### src/rtl/alu_issue_unit_pkg.sv
// Shared definitions for the ALU issue unit: widths, opcodes, FSM states, instruction fields.
// Latency: n/a (declarations only).
// Backpressure: n/a.
package alu_issue_unit_pkg;

  localparam int DATA_W  = 4;
  localparam int NREGS   = 4;
  localparam int RADDR_W = 2;
  localparam int OPC_W   = 3;
  localparam int INSTR_W = OPC_W + 3 * RADDR_W;

  // Instruction layout: {opcode, rd, rs1, rs2}
  localparam int OPC_LSB = 6;
  localparam int RD_LSB  = 4;
  localparam int RS1_LSB = 2;
  localparam int RS2_LSB = 0;

  typedef enum logic [OPC_W-1:0] {
    OP_ZERO  = 3'b000,
    OP_ADD   = 3'b001,
    OP_SUB   = 3'b010,
    OP_AND   = 3'b011,
    OP_OR    = 3'b100,
    OP_NOT1  = 3'b101,
    OP_NOT2  = 3'b110,
    OP_ZERO2 = 3'b111
  } opcode_e;

  typedef enum logic [1:0] {
    IDLE = 2'd0,
    EXEC = 2'd1,
    WB   = 2'd2
  } state_e;

  function automatic logic [OPC_W-1:0] instr_opcode(input logic [INSTR_W-1:0] instr);
    return instr[OPC_LSB +: OPC_W];
  endfunction

  function automatic logic [RADDR_W-1:0] instr_rd(input logic [INSTR_W-1:0] instr);
    return instr[RD_LSB +: RADDR_W];
  endfunction

  function automatic logic [RADDR_W-1:0] instr_rs1(input logic [INSTR_W-1:0] instr);
    return instr[RS1_LSB +: RADDR_W];
  endfunction

  function automatic logic [RADDR_W-1:0] instr_rs2(input logic [INSTR_W-1:0] instr);
    return instr[RS2_LSB +: RADDR_W];
  endfunction

endpackage

### src/rtl/alu_issue_unit_if.sv
// Bundle of instruction handshake, register load port, ALU drive/return and result report.
// Latency: n/a (wiring only).
// Backpressure: in_ready gates in_valid; all other groups are unthrottled.
// master = instruction source / ALU side, slave = the issue unit.
interface alu_issue_unit_if;
  import alu_issue_unit_pkg::*;

  logic                 in_valid;
  logic                 in_ready;
  logic [INSTR_W-1:0]   in_instr;
  logic                 ld_en;
  logic [RADDR_W-1:0]   ld_addr;
  logic [DATA_W-1:0]    ld_data;
  logic [DATA_W-1:0]    alu_opperand_1;
  logic [DATA_W-1:0]    alu_opperand_2;
  logic [OPC_W-1:0]     alu_opcode;
  logic [DATA_W-1:0]    alu_result;
  logic                 result_valid;
  logic [DATA_W-1:0]    result;
  logic [RADDR_W-1:0]   result_rd;
  logic                 result_zero;

  modport slave (
    input  in_valid, in_instr, ld_en, ld_addr, ld_data, alu_result,
    output in_ready, alu_opperand_1, alu_opperand_2, alu_opcode,
           result_valid, result, result_rd, result_zero
  );

  modport master (
    output in_valid, in_instr, ld_en, ld_addr, ld_data, alu_result,
    input  in_ready, alu_opperand_1, alu_opperand_2, alu_opcode,
           result_valid, result, result_rd, result_zero
  );
endinterface

### src/rtl/alu_regfile.sv
// NREGS x DATA_W register file: two combinational read ports, load and writeback write ports.
// Latency: reads 0 cycles, writes visible the cycle after the edge.
// Backpressure: none; writeback overrides a same-address load in the same cycle.
// Ports: clk/rst, raddr1/raddr2 -> rdata1/rdata2, ld_en/ld_addr/ld_data, wb_en/wb_addr/wb_data.
module alu_regfile #(
  parameter int DATA_W  = 4,
  parameter int NREGS   = 4,
  parameter int RADDR_W = 2
) (
  input  logic               clk,
  input  logic               rst,
  input  logic [RADDR_W-1:0] raddr1,
  input  logic [RADDR_W-1:0] raddr2,
  output logic [DATA_W-1:0]  rdata1,
  output logic [DATA_W-1:0]  rdata2,
  input  logic               ld_en,
  input  logic [RADDR_W-1:0] ld_addr,
  input  logic [DATA_W-1:0]  ld_data,
  input  logic               wb_en,
  input  logic [RADDR_W-1:0] wb_addr,
  input  logic [DATA_W-1:0]  wb_data
);

  logic [DATA_W-1:0] mem [NREGS];

  assign rdata1 = mem[raddr1];
  assign rdata2 = mem[raddr2];

  always_ff @(posedge clk) begin
    if (rst) begin
      for (int i = 0; i < NREGS; i++) begin
        mem[i] <= '0;
      end
    end else begin
      if (ld_en) begin
        mem[ld_addr] <= ld_data;
      end
      // Issued after the load so the writeback is the surviving value on an address clash.
      if (wb_en) begin
        mem[wb_addr] <= wb_data;
      end
    end
  end

endmodule

### src/rtl/alu_issue_unit.sv
// Issue stage for the combinational ALU: decode, operand fetch with load bypass, writeback, report.
// Latency: 3 cycles per instruction (IDLE accept -> EXEC -> WB pulse), no overlap.
// Backpressure: in_ready is high only in IDLE; ld_en is taken every cycle.
// Ports: clk, rst (sync, active high), bus (slave modport: handshake, load port, ALU drive/return, result).
module alu_issue_unit
  import alu_issue_unit_pkg::*;
(
  input  logic               clk,
  input  logic               rst,
  alu_issue_unit_if.slave    bus
);

  state_e              state;
  logic [RADDR_W-1:0]  rd_q;
  logic [DATA_W-1:0]   opnd1_q;
  logic [DATA_W-1:0]   opnd2_q;
  logic [OPC_W-1:0]    opcode_q;
  logic                res_valid_q;
  logic [DATA_W-1:0]   res_q;
  logic [RADDR_W-1:0]  res_rd_q;
  logic                res_zero_q;

  logic [RADDR_W-1:0]  rs1;
  logic [RADDR_W-1:0]  rs2;
  logic [DATA_W-1:0]   rdata1;
  logic [DATA_W-1:0]   rdata2;
  logic [DATA_W-1:0]   opnd1_nxt;
  logic [DATA_W-1:0]   opnd2_nxt;
  logic                accept;
  logic                wb_en;

  assign rs1    = instr_rs1(bus.in_instr);
  assign rs2    = instr_rs2(bus.in_instr);
  assign accept = bus.in_valid && (state == IDLE);
  // NOP traverses the pipe but must leave the register file untouched.
  assign wb_en  = (state == EXEC) && (opcode_q != OP_ZERO);

  // A load landing in the accept cycle is forwarded so the operand is never stale.
  assign opnd1_nxt = (bus.ld_en && (bus.ld_addr == rs1)) ? bus.ld_data : rdata1;
  assign opnd2_nxt = (bus.ld_en && (bus.ld_addr == rs2)) ? bus.ld_data : rdata2;

  alu_regfile #(
    .DATA_W  (DATA_W),
    .NREGS   (NREGS),
    .RADDR_W (RADDR_W)
  ) u_regfile (
    .clk     (clk),
    .rst     (rst),
    .raddr1  (rs1),
    .raddr2  (rs2),
    .rdata1  (rdata1),
    .rdata2  (rdata2),
    .ld_en   (bus.ld_en),
    .ld_addr (bus.ld_addr),
    .ld_data (bus.ld_data),
    .wb_en   (wb_en),
    .wb_addr (rd_q),
    .wb_data (bus.alu_result)
  );

  always_ff @(posedge clk) begin
    if (rst) begin
      state       <= IDLE;
      rd_q        <= '0;
      opnd1_q     <= '0;
      opnd2_q     <= '0;
      opcode_q    <= '0;
      res_valid_q <= 1'b0;
      res_q       <= '0;
      res_rd_q    <= '0;
      res_zero_q  <= 1'b0;
    end else begin
      case (state)
        IDLE: begin
          res_valid_q <= 1'b0;
          if (accept) begin
            opcode_q <= instr_opcode(bus.in_instr);
            rd_q     <= instr_rd(bus.in_instr);
            opnd1_q  <= opnd1_nxt;
            opnd2_q  <= opnd2_nxt;
            state    <= EXEC;
          end
        end
        EXEC: begin
          res_q       <= bus.alu_result;
          res_rd_q    <= rd_q;
          res_zero_q  <= (bus.alu_result == '0);
          res_valid_q <= 1'b1;
          state       <= WB;
        end
        WB: begin
          res_valid_q <= 1'b0;
          state       <= IDLE;
        end
        default: begin
          res_valid_q <= 1'b0;
          state       <= IDLE;
        end
      endcase
    end
  end

  assign bus.in_ready       = (state == IDLE);
  assign bus.alu_opperand_1 = opnd1_q;
  assign bus.alu_opperand_2 = opnd2_q;
  assign bus.alu_opcode     = opcode_q;
  assign bus.result_valid   = res_valid_q;
  assign bus.result         = res_q;
  assign bus.result_rd      = res_rd_q;
  assign bus.result_zero    = res_zero_q;

endmodule

### src/flat_wrapper.sv
// flat-port wrapper written by rule: the top's interface ports become plain ports
module alu_issue_unit_flat import alu_issue_unit_pkg::*;
  (clk, rst, bus_in_valid, bus_in_instr, bus_ld_en, bus_ld_addr, bus_ld_data, bus_alu_result, bus_in_ready, bus_alu_opperand_1, bus_alu_opperand_2, bus_alu_opcode, bus_result_valid, bus_result, bus_result_rd, bus_result_zero);
  alu_issue_unit_if bus_i ();
  input  logic clk;
  input  logic rst;
  input wire logic [$bits(bus_i.in_valid)-1:0] bus_in_valid;
  input wire logic [$bits(bus_i.in_instr)-1:0] bus_in_instr;
  input wire logic [$bits(bus_i.ld_en)-1:0] bus_ld_en;
  input wire logic [$bits(bus_i.ld_addr)-1:0] bus_ld_addr;
  input wire logic [$bits(bus_i.ld_data)-1:0] bus_ld_data;
  input wire logic [$bits(bus_i.alu_result)-1:0] bus_alu_result;
  output wire logic [$bits(bus_i.in_ready)-1:0] bus_in_ready;
  output wire logic [$bits(bus_i.alu_opperand_1)-1:0] bus_alu_opperand_1;
  output wire logic [$bits(bus_i.alu_opperand_2)-1:0] bus_alu_opperand_2;
  output wire logic [$bits(bus_i.alu_opcode)-1:0] bus_alu_opcode;
  output wire logic [$bits(bus_i.result_valid)-1:0] bus_result_valid;
  output wire logic [$bits(bus_i.result)-1:0] bus_result;
  output wire logic [$bits(bus_i.result_rd)-1:0] bus_result_rd;
  output wire logic [$bits(bus_i.result_zero)-1:0] bus_result_zero;
  assign bus_i.in_valid = bus_in_valid;
  assign bus_i.in_instr = bus_in_instr;
  assign bus_i.ld_en = bus_ld_en;
  assign bus_i.ld_addr = bus_ld_addr;
  assign bus_i.ld_data = bus_ld_data;
  assign bus_i.alu_result = bus_alu_result;
  assign bus_in_ready = bus_i.in_ready;
  assign bus_alu_opperand_1 = bus_i.alu_opperand_1;
  assign bus_alu_opperand_2 = bus_i.alu_opperand_2;
  assign bus_alu_opcode = bus_i.alu_opcode;
  assign bus_result_valid = bus_i.result_valid;
  assign bus_result = bus_i.result;
  assign bus_result_rd = bus_i.result_rd;
  assign bus_result_zero = bus_i.result_zero;
  alu_issue_unit u_core (.clk(clk), .rst(rst), .bus(bus_i));
endmodule
### config.mk
export PLATFORM = asap7
export DESIGN_NAME = alu_issue_unit_flat
export DESIGN_NICKNAME = d
export VERILOG_FILES = /design/src/rtl/alu_issue_unit_pkg.sv /design/src/rtl/alu_issue_unit_if.sv /design/src/rtl/alu_regfile.sv /design/src/rtl/alu_issue_unit.sv /design/src/flat_wrapper.sv
export SDC_FILE = /design/constraint.sdc
export NUM_CORES = 1
export LEC_CHECK = 0
export BUFFER_PORTS_ARGS = -buffer_cell BUFx2_ASAP7_75t_R
export CAP_MARGIN = 20
export CORE_ASPECT_RATIO = 1.4
export CORE_MARGIN = 0.5
export CORE_UTILIZATION = 45
export CORNER = BC
export CTS_CLUSTER_DIAMETER = 25
export DETAILED_ROUTE_END_ITERATION = 7
export HOLD_SLACK_MARGIN = 8.0
export PLACE_DENSITY = 0.73
export SYNTH_ARGS = -nofsm -noshare
export SYNTH_HDL_FRONTEND = slang
export SYNTH_HIERARCHICAL = 1
export SYNTH_MINIMUM_KEEP_SIZE = 0
export SYNTH_SLANG_ARGS = --single-unit
### constraint.sdc
# times in ps, capacitances in fF
create_clock -name clk -period 310 [get_ports clk]
set_input_delay 46.5 -clock clk [delete_from_list [all_inputs] [get_ports clk]]
set_output_delay 46.5 -clock clk [all_outputs]
set_load 5 [all_outputs]
==> results of run 1 <==
==> synthesized netlist by cell type <==
cell type / count / area, um^2
AND2x2: 1 / 0.0875
AND3x1: 5 / 0.437
AND4x1: 15 / 1.53
AND4x2: 3 / 0.350
AO21x1: 22 / 1.92
AOI211x1: 1 / 0.175
AOI21x1: 16 / 1.87
BUFx12f: 1 / 0.262
BUFx2: 11 / 0.802
BUFx3: 2 / 0.175
BUFx4f: 1 / 0.117
BUFx6f: 4 / 0.583
DFFHQNx1: 39 / 11.4
INVx1: 50 / 2.19
INVx2: 2 / 0.117
INVx5: 1 / 0.102
NAND2x1: 18 / 1.57
NAND3x2: 1 / 0.292
NOR2x1: 16 / 1.40
NOR2x2: 2 / 0.292
OA211x2: 31 / 3.62
OA21x2: 4 / 0.408
OA31x2: 16 / 3.50
OAI22x1: 4 / 0.583
OR2x2: 13 / 1.14
OR4x1: 2 / 0.204
OR4x2: 2 / 0.233
OR5x1: 12 / 1.40
XNOR2x2: 4 / 0.642
XOR2x2: 4 / 0.642
==> power by group <==
| part | total (mW) | switching, mW | leakage (nW) | internal [mW] |
|---|---|---|---|---|
| Combinational | 0.132 | 0.0739 | 18.1 | 0.0579 |
| Clock | 0.129 | 0.0612 | 0.696 | 0.0681 |
| Sequential | 0.218 | 0.0107 | 6.34 | 0.208 |
| Total | 0.480 | 0.146 | 25.1 | 0.334 |
==> layer usage <==
layer | vias to the layer above | part of all wire | GRT usage
M2 | 1420 | 0.33 | 0.164
M5 | 0 | 0.031 | 0.0335
M1 | 1128 | - | -
M7 | - | 0 | 0
M4 | 29 | 0.068 | 0.0258
M3 | 150 | 0.57 | 0.217
M6 | 0 | 0 | 0
==> logic make-up after synthesis <==
family	count (synthesis)	share of synthesized area
AO/OA/AOI/OAI	94	0.318
AND/OR/NAND/NOR	90	0.235
buffers and inverters	72	0.114
flip-flops	39	0.299
XOR/XNOR	8	0.0338
==> cell type report <==
| type | count | area [um^2] |
|---|---|---|
| well taps | 80 | 2.33 |
| inverters | 53 | 2.41 |
| flip-flops and latches | 39 | 11.4 |
| fillers | 443 | 41.0 |
| repair buffers | 43 | 3.15 |
| clock buffers | 7 | 0.860 |
| multi-input cells | 192 | 22.3 |
==> worst min path at each step <==
stage | start | end | depth (start not counted)
final | bus_alu_result[1] | u_core/u_regfile/mem[0][1] | 3
after global routing | bus_in_instr[7] | u_core/bus.alu_opcode[1] | 2
after CTS | bus_in_instr[7] | u_core/bus.alu_opcode[1] | 2
after detailed placement | u_core/bus.result_zero | u_core/bus.result_zero | 1
after global placement | u_core/bus.result_zero | u_core/bus.result_zero | 1
after floorplan | u_core/bus.result_zero | u_core/bus.result_zero | 1
==> worst max-delay path: cells and delay by family, from the launching register on <==
family          cells  cell delay [ps]
flops               1               69
compound gates      1               41
simple gates        4              103
buf+inv             1               13
==> registers in the layout, summed over array words and instances, names as in the netlist <==
register and flops:
u_core/bus.alu_opcode 3, u_core/bus.alu_opperand_1 4, u_core/bus.alu_opperand_2 4, u_core/bus.result 4, u_core/bus.result_rd 2, u_core/bus.result_valid 1, u_core/bus.result_zero 1, u_core/rd_q 2
u_core/state 2, u_core/u_regfile/mem 16
==> stage by stage <==
step	power, mW	hold slack [ps]	std cells	instance area, um^2
final	0.480	22.3	414	42.4
after global routing	0.493	20.4	414	42.4
after CTS	0.482	21.7	414	42.4
after detailed placement	0.357	41.3	407	41.6
after global placement	0.356	41.5	407	41.6
after floorplan	0.334	39.0	303	38.0
==> run_results.csv, run 1 <==
group,metric,value,unit
status,status,"complete, no violations",
floorplan,dieArea,104,um^2
clock_tree,root_buffer,"BUFx4",
power,p_leak,25.1,nW
worst_setup_path,critPathKind,"flop to flop",
synth,synthCells,303,
placement,portBuffers,42,
synth,synth_seq_cells,39,
routing,wl_per_cell,1.77,um
worst_setup_path,cpPeakStageDelay,69,ps
global_routing,grt_util_all_layers,0.0917,
placement,dpl_worst_slack,71.7,ps
worst_setup_path,r2r-start,"u_core/state[1]",
synth,synth_nets,326,
global_routing,grt_pass1_vias,2549,
worst_setup_path,crit_start,"u_core/state[1]",
floorplan,fp-row-count,40,
job,cap_violations,0,
routing,wl,732,um
routing,drc,0,
floorplan,io_pins,43,
layout,final_util,0.509,
sta,relSlewSlack,0.650,
layout,final_nets,357,
sta,finClkSkew,3.15,ps
worst_setup_path,end_kind,"flop",
routing,drtIter0Drc,31,
layout,syn_to_final_growth,11.6,%
clock_tree,cts_made_buffers,5,
sta,finalSetupViolCount,0,
synth,syn_area,38.0,um^2
clock_tree,cts_hold_buf,0,
layout,mostFrequentLayoutCells,"50 x INVx1, 42 x BUFx2, 39 x DFFHQNx1",
worst_setup_path,r2r_setup_slack,73,ps
global_routing,overflow,0,
clock_tree,cts_tree,"built",
layout,drive_gt1_frac,0.401,
sta,timing.setup.tns,0,ps
min_path,min_path_type,"input pin to flop",
clock_tree,htree_levels,2,
routing,vias,2727,
sta,finalHoldViolCount,0,
routing,wl_m3,418,um
sta,period_share,0.763,
clock_tree,path_clk_slew,18,ps
worst_setup_path,rr_worst_depth,6,
worst_setup_path,crit_chain,"NAND2x1, NOR2x1, INVx1, OR4x1, OA211x2, NOR2x2",
routing,wl_m2,240,um
worst_setup_path,crit_fanout,12,
worst_setup_path,crit_slowest_cell,"DFFHQNx1",
worst_setup_path,critPathCapture,"u_core/u_regfile/mem[0][0]",
synth,yosysWarnings,34,
routing,drt-pass1-iter-count,4,
synth,synth_area_per_cell,0.125,um^2
placement,gp_congestion,0.508,
worst_setup_path,worstReg2RegEnd,"u_core/u_regfile/mem[0][0]",
routing,final_antenna_net_count,0,
sta,slew_violations,0,
floorplan,initial_core_util,0.456,
clock_tree,cts_max_path_buffers,2,
clock_tree,cts.sinks,39,
global_routing,grt_pass1_wl,1190,um
power,powerDensity,11300,mW/mm^2
power,vdd_drop_max,2.72,mV
synth,seq_area_frac_synth,0.299,
layout,antenna-diode-count,0,
routing,dr_wl_m4,50,um
placement,hpwl,583,um
layout,mostFrequentLayoutCell,"INVx1",
sta,rsz0062_at_grt,"no",
clock_tree,cts_setup_buffers,0,
routing,via_per_inst,6.59,
sta,tightestPinTransition,112,ps
floorplan,core_area,83.4,um^2
sta,max_freq,4230,MHz
global_routing,grt_max_degree,37,
synth,post_synth_num_cell_types,30,
worst_setup_path,arrival,272,ps
sta,worst_slack,73.5,ps
clock_tree,cts_resized,0,
sta,min_period,237,ps
floorplan,die_w,8.77,um
worst_setup_path,required,345,ps
clock_tree,clock_latency,42,ps
floorplan,die_y,11.9,um
worst_setup_path,start_kind,"flop",
(Power assumes the default switching activity.)
==> run 2: changes to the inputs <==
- PLACE_DENSITY: 0.73 -> 0.75
- clock period: 310 -> 190 ps (I/O delays scaled with it)
==> run 2 against run 1 <==
Against the previous run:
- sequential power up 63%
- hold slack worse by 8.8 ps
- via count up 4.4%
- critical path depth down 3
- largest power group unchanged
- routed wire length up 2.0%
- setup slack worse by 64 ps
- cell count up 5.3%
- critical endpoint is now bus_in_ready
- total power up 75%
- utilization up 2.7 points
- sequential share of layout area down 1.3 points
- combinational power up 76%
- sequential cell count unchanged
==> run_results.csv, run 2 (synthesis results as in run 1) <==
group,metric,value,unit
status,status,"complete, no violations",
layout,mostFrequentLayoutCell,"BUFx2",
sta,finClkSkew,2.56,ps
power,internal-power,583,uW
routing,vias,2846,
routing,wl_m2,245,um
floorplan,fp-row-count,40,
global_routing,grt_max_degree,23,
power,p_leak,27.2,nW
placement,portBuffers,42,
power,p_comb_frac,0.276,
clock_tree,clock_latency,43,ps
sta,finalHoldViolCount,0,
layout,antenna-diode-count,0,
global_routing,grt_util_all_layers,0.0955,
min_path,hold_start,"rst",
clock_tree,htree_levels,2,
sta,rsz0062_at_grt,"no",
worst_setup_path,worstReg2RegEnd,"u_core/u_regfile/mem[0][0]",
worst_setup_path,cpPeakStageDelay,46,ps
sta,finalSetupViolCount,0,
layout,syn_to_final_growth,17.5,%
power,vdd_drop_max,4.24,mV
worst_setup_path,worst-path-stages,3,
job,cap_violations,0,
clock_tree,root_buffer,"BUFx4",
layout,multi_input_area,22.4,um^2
worst_setup_path,end_kind,"primary output",
layout,regArea,11.4,um^2
worst_setup_path,r2r_setup_slack,21,ps
sta,timing.setup.tns,0,ps
floorplan,core_area,83.4,um^2
sta,period_share,0.951,
global_routing,grt_pass1_wl,1250,um
power,p_seq_frac,0.423,
clock_tree,cts_made_buffers,5,
global_routing,overflow,0,
worst_setup_path,arrival,152,ps
routing,wl_m3,423,um
power,swShare,0.306,
sta,holdWs,13.5,ps
floorplan,dieArea,104,um^2
placement,gp_congestion,0.523,
layout,largest_register,"u_core/u_regfile/mem",
layout,mostFrequentLayoutCells,"52 x BUFx2, 49 x INVx1, 38 x DFFHQNx1",
clock_tree,cts_resized,0,
sta,relSlewSlack,0.812,
worst_setup_path,crit_family,"flip-flops",
worst_setup_path,start_kind,"flop",
sta,slew_violations,0,
worst_setup_path,r2r-start,"u_core/state[0]",
sta,min_period,181,ps
routing,wl,747,um
routing,drtIter0Drc,43,
worst_setup_path,required,162,ps
clock_tree,path_clk_slew,19,ps
floorplan,die_y,11.9,um
worst_setup_path,rr_worst_depth,7,
worst_setup_path,crit_fanout,11,
worst_setup_path,crit_chain,"BUFx3, AND2x2, BUFx2",
min_path,hold-path-endpoint,"u_core/bus.result_zero",
worst_setup_path,critPathBufInv,2,
worst_setup_path,crit_slowest_cell,"DFFHQNx1",
min_path,whs_path_depth,3,
routing,dr_wl_m4,45,um
layout,fillerInstances,469,
clock_tree,cts_tree,"built",
power,powerDensity,18800,mW/mm^2
floorplan,die_w,8.77,um
routing,drt-pass1-iter-count,3,
layout,drive_gt1_frac,0.449,
sta,max_freq,5530,MHz
power,clockPowerShare,0.301,
sta,tightestPinTransition,60.2,ps
layout,largest_reg_flops,16,
layout,final_nets,378,
placement,placed_cells,418,
placement,hpwl,591,um
clock_tree,cts_max_path_buffers,2,
routing,drc,0,
clock_tree,cts.sinks,39,
floorplan,initial_core_util,0.456,
routing,final_antenna_net_count,0,
min_path,min_path_type,"input pin to flop",
clock_tree,cts_setup_buffers,0,
floorplan,io_pins,43,
global_routing,grt_pass1_vias,2726,
routing,wl_per_cell,1.71,um
worst_setup_path,critPathKind,"flop to primary output",
layout,fin_cells,436,
routing,via_per_inst,6.53,
power,power_switching,256,uW
==> run 2: cell types whose count changed in the layout (fill, tap and decap cells not counted), sizes merged <==
cell  previous run  this run
BUF             50        70
INV             53        55
==> run 2: worst max path at each step <==
stage | start | endpoint
finish | u_core/state[1] | bus_in_ready
global route | u_core/state[1] | bus_in_ready
CTS | u_core/state[1] | bus_in_ready
detailed placement | u_core/state[0] | u_core/u_regfile/mem[0][0]
global placement | u_core/state[0] | u_core/u_regfile/mem[0][0]
floorplan | u_core/state[0] | u_core/u_regfile/mem[0][0]
==> run 2: power groups by stage <==
stage	clock network, mW	registers (mW)	logic (mW)
5_1_grt	0.264	0.356	0.242
2_1_floorplan	0	0.365	0.181
3_5_place_dp	0	0.366	0.226
4_1_cts	0.255	0.355	0.231
3_3_place_gp	0	0.366	0.225
6_report	0.253	0.355	0.232
==> run 2: final cells by class <==
cell class | instances | share of cell area
Tap cell | 80 | 0.0522
Inverter | 53 | 0.0545
Timing Repair Buffer | 64 | 0.112
Clock inverter | 2 | 0.00326
Clock buffer | 6 | 0.0212
Multi-Input combinational cell | 192 | 0.502
Sequential cell | 39 | 0.255
==> run 2: repair_timing <==
item | CTS | global route
setup endpoints to repair | 0 | 0
hold buffers | 10 | 0
endpoints found under the hold margin | 10 | 0
==> run 2: worst register-to-register path, delay by kind of cell, from the launching register on <==
| kind | cells | stage delay, ps |
|---|---|---|
| and+or+nand+nor | 4 | 62 |
| DFF | 1 | 47 |
| AOI/OAI and AO/OA | 1 | 35 |
| buffers and inverters | 2 | 18 |
==> run 2: per-stage QoR <==
step	worst slack [ps]	total power, mW	instance area, um^2	util
floorplan	-3.61	0.547	38.2	-
global route	3.85	0.861	44.7	0.536
detailed placement	18.9	0.593	42.9	0.514
finish	9.33	0.839	44.7	0.536
global placement	20.4	0.591	42.9	0.514
CTS	8.09	0.842	44.7	0.536
==> run 2: routing by layer <==
| metal | global-route usage | share of wire | vias to the layer above |
|---|---|---|---|
| M7 | 0 | 0 | - |
| M6 | 0 | 0 | 0 |
| M5 | 0.0401 | 0.043 | 0 |
| M4 | 0.0215 | 0.060 | 41 |
| M3 | 0.222 | 0.57 | 132 |
| M2 | 0.176 | 0.33 | 1502 |
| M1 | - | - | 1171 |
==> run 3: changes to the inputs <==
- PLACE_DENSITY: 0.75 -> 0.69
==> run 3 against run 2 <==
Against the previous run:
- sequential power is essentially flat
- routed wire length is 1.9% higher
- hold slack got worse by 1.3 ps
- sequential cell count is the same
- design area shrank 0.55%
- largest power group unchanged
- count of clock-buffer cells in the layout grew 1
- via count down 0.77%
- total power is 3.8% lower
- critical path depth stayed put
- non-clock buffer count shrank 1
- clock power fell by 13%
==> run_results.csv, run 3 (synthesis results as in run 1) <==
group,metric,value,unit
sta,finalSetupViolCount,0,
sta,tightestPinTransition,61.2,ps
clock_tree,path_clk_slew,18,ps
sta,worst_slack,9.62,ps
worst_setup_path,crit_chain,"BUFx3, AND2x2, BUFx2",
power,p_seq_frac,0.440,
global_routing,grt_pass1_vias,2715,
layout,drive_gt1_frac,0.448,
worst_setup_path,critPathKind,"flop to primary output",
power,swShare,0.309,
routing,wl_m2,270,um
floorplan,core_area,83.4,um^2
routing,wl_per_cell,1.75,um
power,powerDensity,18200,mW/mm^2
layout,mostFrequentLayoutCells,"52 x BUFx2, 49 x INVx1, 38 x DFFHQNx1",
layout,antenna-diode-count,0,
job,cap_violations,0,
min_path,min_path_type,"input pin to flop",
routing,drtIter0Drc,60,
clock_tree,htree_levels,2,
power,p_comb_frac,0.286,
routing,final_antenna_net_count,0,
worst_setup_path,arrival,152,ps
layout,largest_register,"u_core/u_regfile/mem",
clock_tree,cts.sinks,39,
status,status,"complete, no violations",
worst_setup_path,crit_fanout,11,
clock_tree,cts_tree,"built",
placement,portBuffers,42,
power,clockPowerShare,0.274,
layout,largest_reg_flops,16,
floorplan,dieArea,104,um^2
clock_tree,cts_made_buffers,5,
placement,hpwl,588,um
floorplan,io_pins,43,
worst_setup_path,cpPeakStageDelay,46,ps
floorplan,die_y,11.9,um
routing,drt-pass1-iter-count,4,
layout,fin_cells,435,
worst_setup_path,required,162,ps
power,p_leak,27.0,nW
power,internal-power,557,uW
sta,period_share,0.949,
routing,wl_m3,416,um
sta,min_period,180,ps
routing,wl,761,um
floorplan,fp-row-count,40,
global_routing,overflow,0,
floorplan,initial_core_util,0.456,
clock_tree,root_buffer,"BUFx4",
layout,final_util,0.533,
global_routing,grt_pass1_wl,1240,um
clock_tree,cts_setup_buffers,0,
sta,max_freq,5540,MHz
clock_tree,clock_latency,42,ps
power,power_switching,250,uW
sta,finalHoldViolCount,0,
layout,syn_to_final_growth,16.9,%
global_routing,grt_util_all_layers,0.0950,
sta,relSlewSlack,0.809,
placement,dpl_worst_slack,18.4,ps
placement,placed_cells,417,
sta,holdWs,12.3,ps
sta,slew_violations,0,
layout,mostFrequentLayoutCell,"BUFx2",
routing,dr_wl_m4,47,um
layout,final_nets,377,
worst_setup_path,start_kind,"flop",
floorplan,die_w,8.77,um
worst_setup_path,end_kind,"primary output",
routing,vias,2824,
sta,rsz0062_at_grt,"no",
worst_setup_path,crit_slowest_cell,"DFFHQNx1",
power,vdd_drop_max,4.60,mV
sta,timing.setup.tns,0,ps
sta,finClkSkew,2.08,ps
routing,via_per_inst,6.49,
placement,gp_congestion,0.509,
global_routing,grt_max_degree,26,
routing,drc,0,
clock_tree,cts_max_path_buffers,2,
==> run 3: final timing paths <==
path / from / to / slack [ps] / cells after the start
max: u_core/state[1] / bus_in_ready / 10 / 3
min: rst / u_core/bus.result_zero / 12 / 3
max reg2reg: u_core/state[0] / u_core/u_regfile/mem[0][0] / 20 / 7
min reg2reg: u_core/bus.result_zero / u_core/bus.result_zero / 43 / 1
==> run 3: metal layers <==
| layer | track usage | share of wire | up-vias |
|---|---|---|---|
| M1 | - | - | 1169 |
| M3 | 0.215 | 0.55 | 146 |
| M7 | 0 | 0 | - |
| M5 | 0.0323 | 0.035 | 0 |
| M6 | 0 | 0 | 0 |
| M2 | 0.187 | 0.35 | 1472 |
| M4 | 0.0242 | 0.062 | 37 |
==> run 3: stage by stage <==
step	area, um^2	power [mW]
global placement	42.8	0.590
finish	44.4	0.807
detailed placement	42.8	0.592
CTS	44.4	0.811
global route	44.4	0.830
floorplan	38.2	0.547
==> run 3: area by class of cell <==
type,count,area [um^2]
clock buffers,7,0.860
repair buffers,63,4.93
inverters,53,2.43
multi-input cells,192,22.4
flip-flops and latches,39,11.4
clock inverters,1,0.0729
well taps,80,2.33
fillers,478,39.0
==> run 3: power groups by stage <==
stage,Combinational (mW),Clock [mW],Sequential (mW)
6_report,0.231,0.221,0.355
5_1_grt,0.240,0.233,0.356
4_1_cts,0.231,0.225,0.355
3_5_place_dp,0.226,0,0.367
3_3_place_gp,0.224,0,0.366
2_1_floorplan,0.181,0,0.365
==> run 3: worst max-delay path, delay by kind of cell, from the launching register on <==
family                 cells  cell delay [ps]
buffers and inverters      2               44
flip-flops                 1               46
AND/OR/NAND/NOR            1               18
==> run 3: what timing repair did <==
action                                  CTS  global route
resized for setup                         0             0
hold buffers                             10             0
endpoints found under the hold margin    10             0
endpoints found under the setup margin    0             0
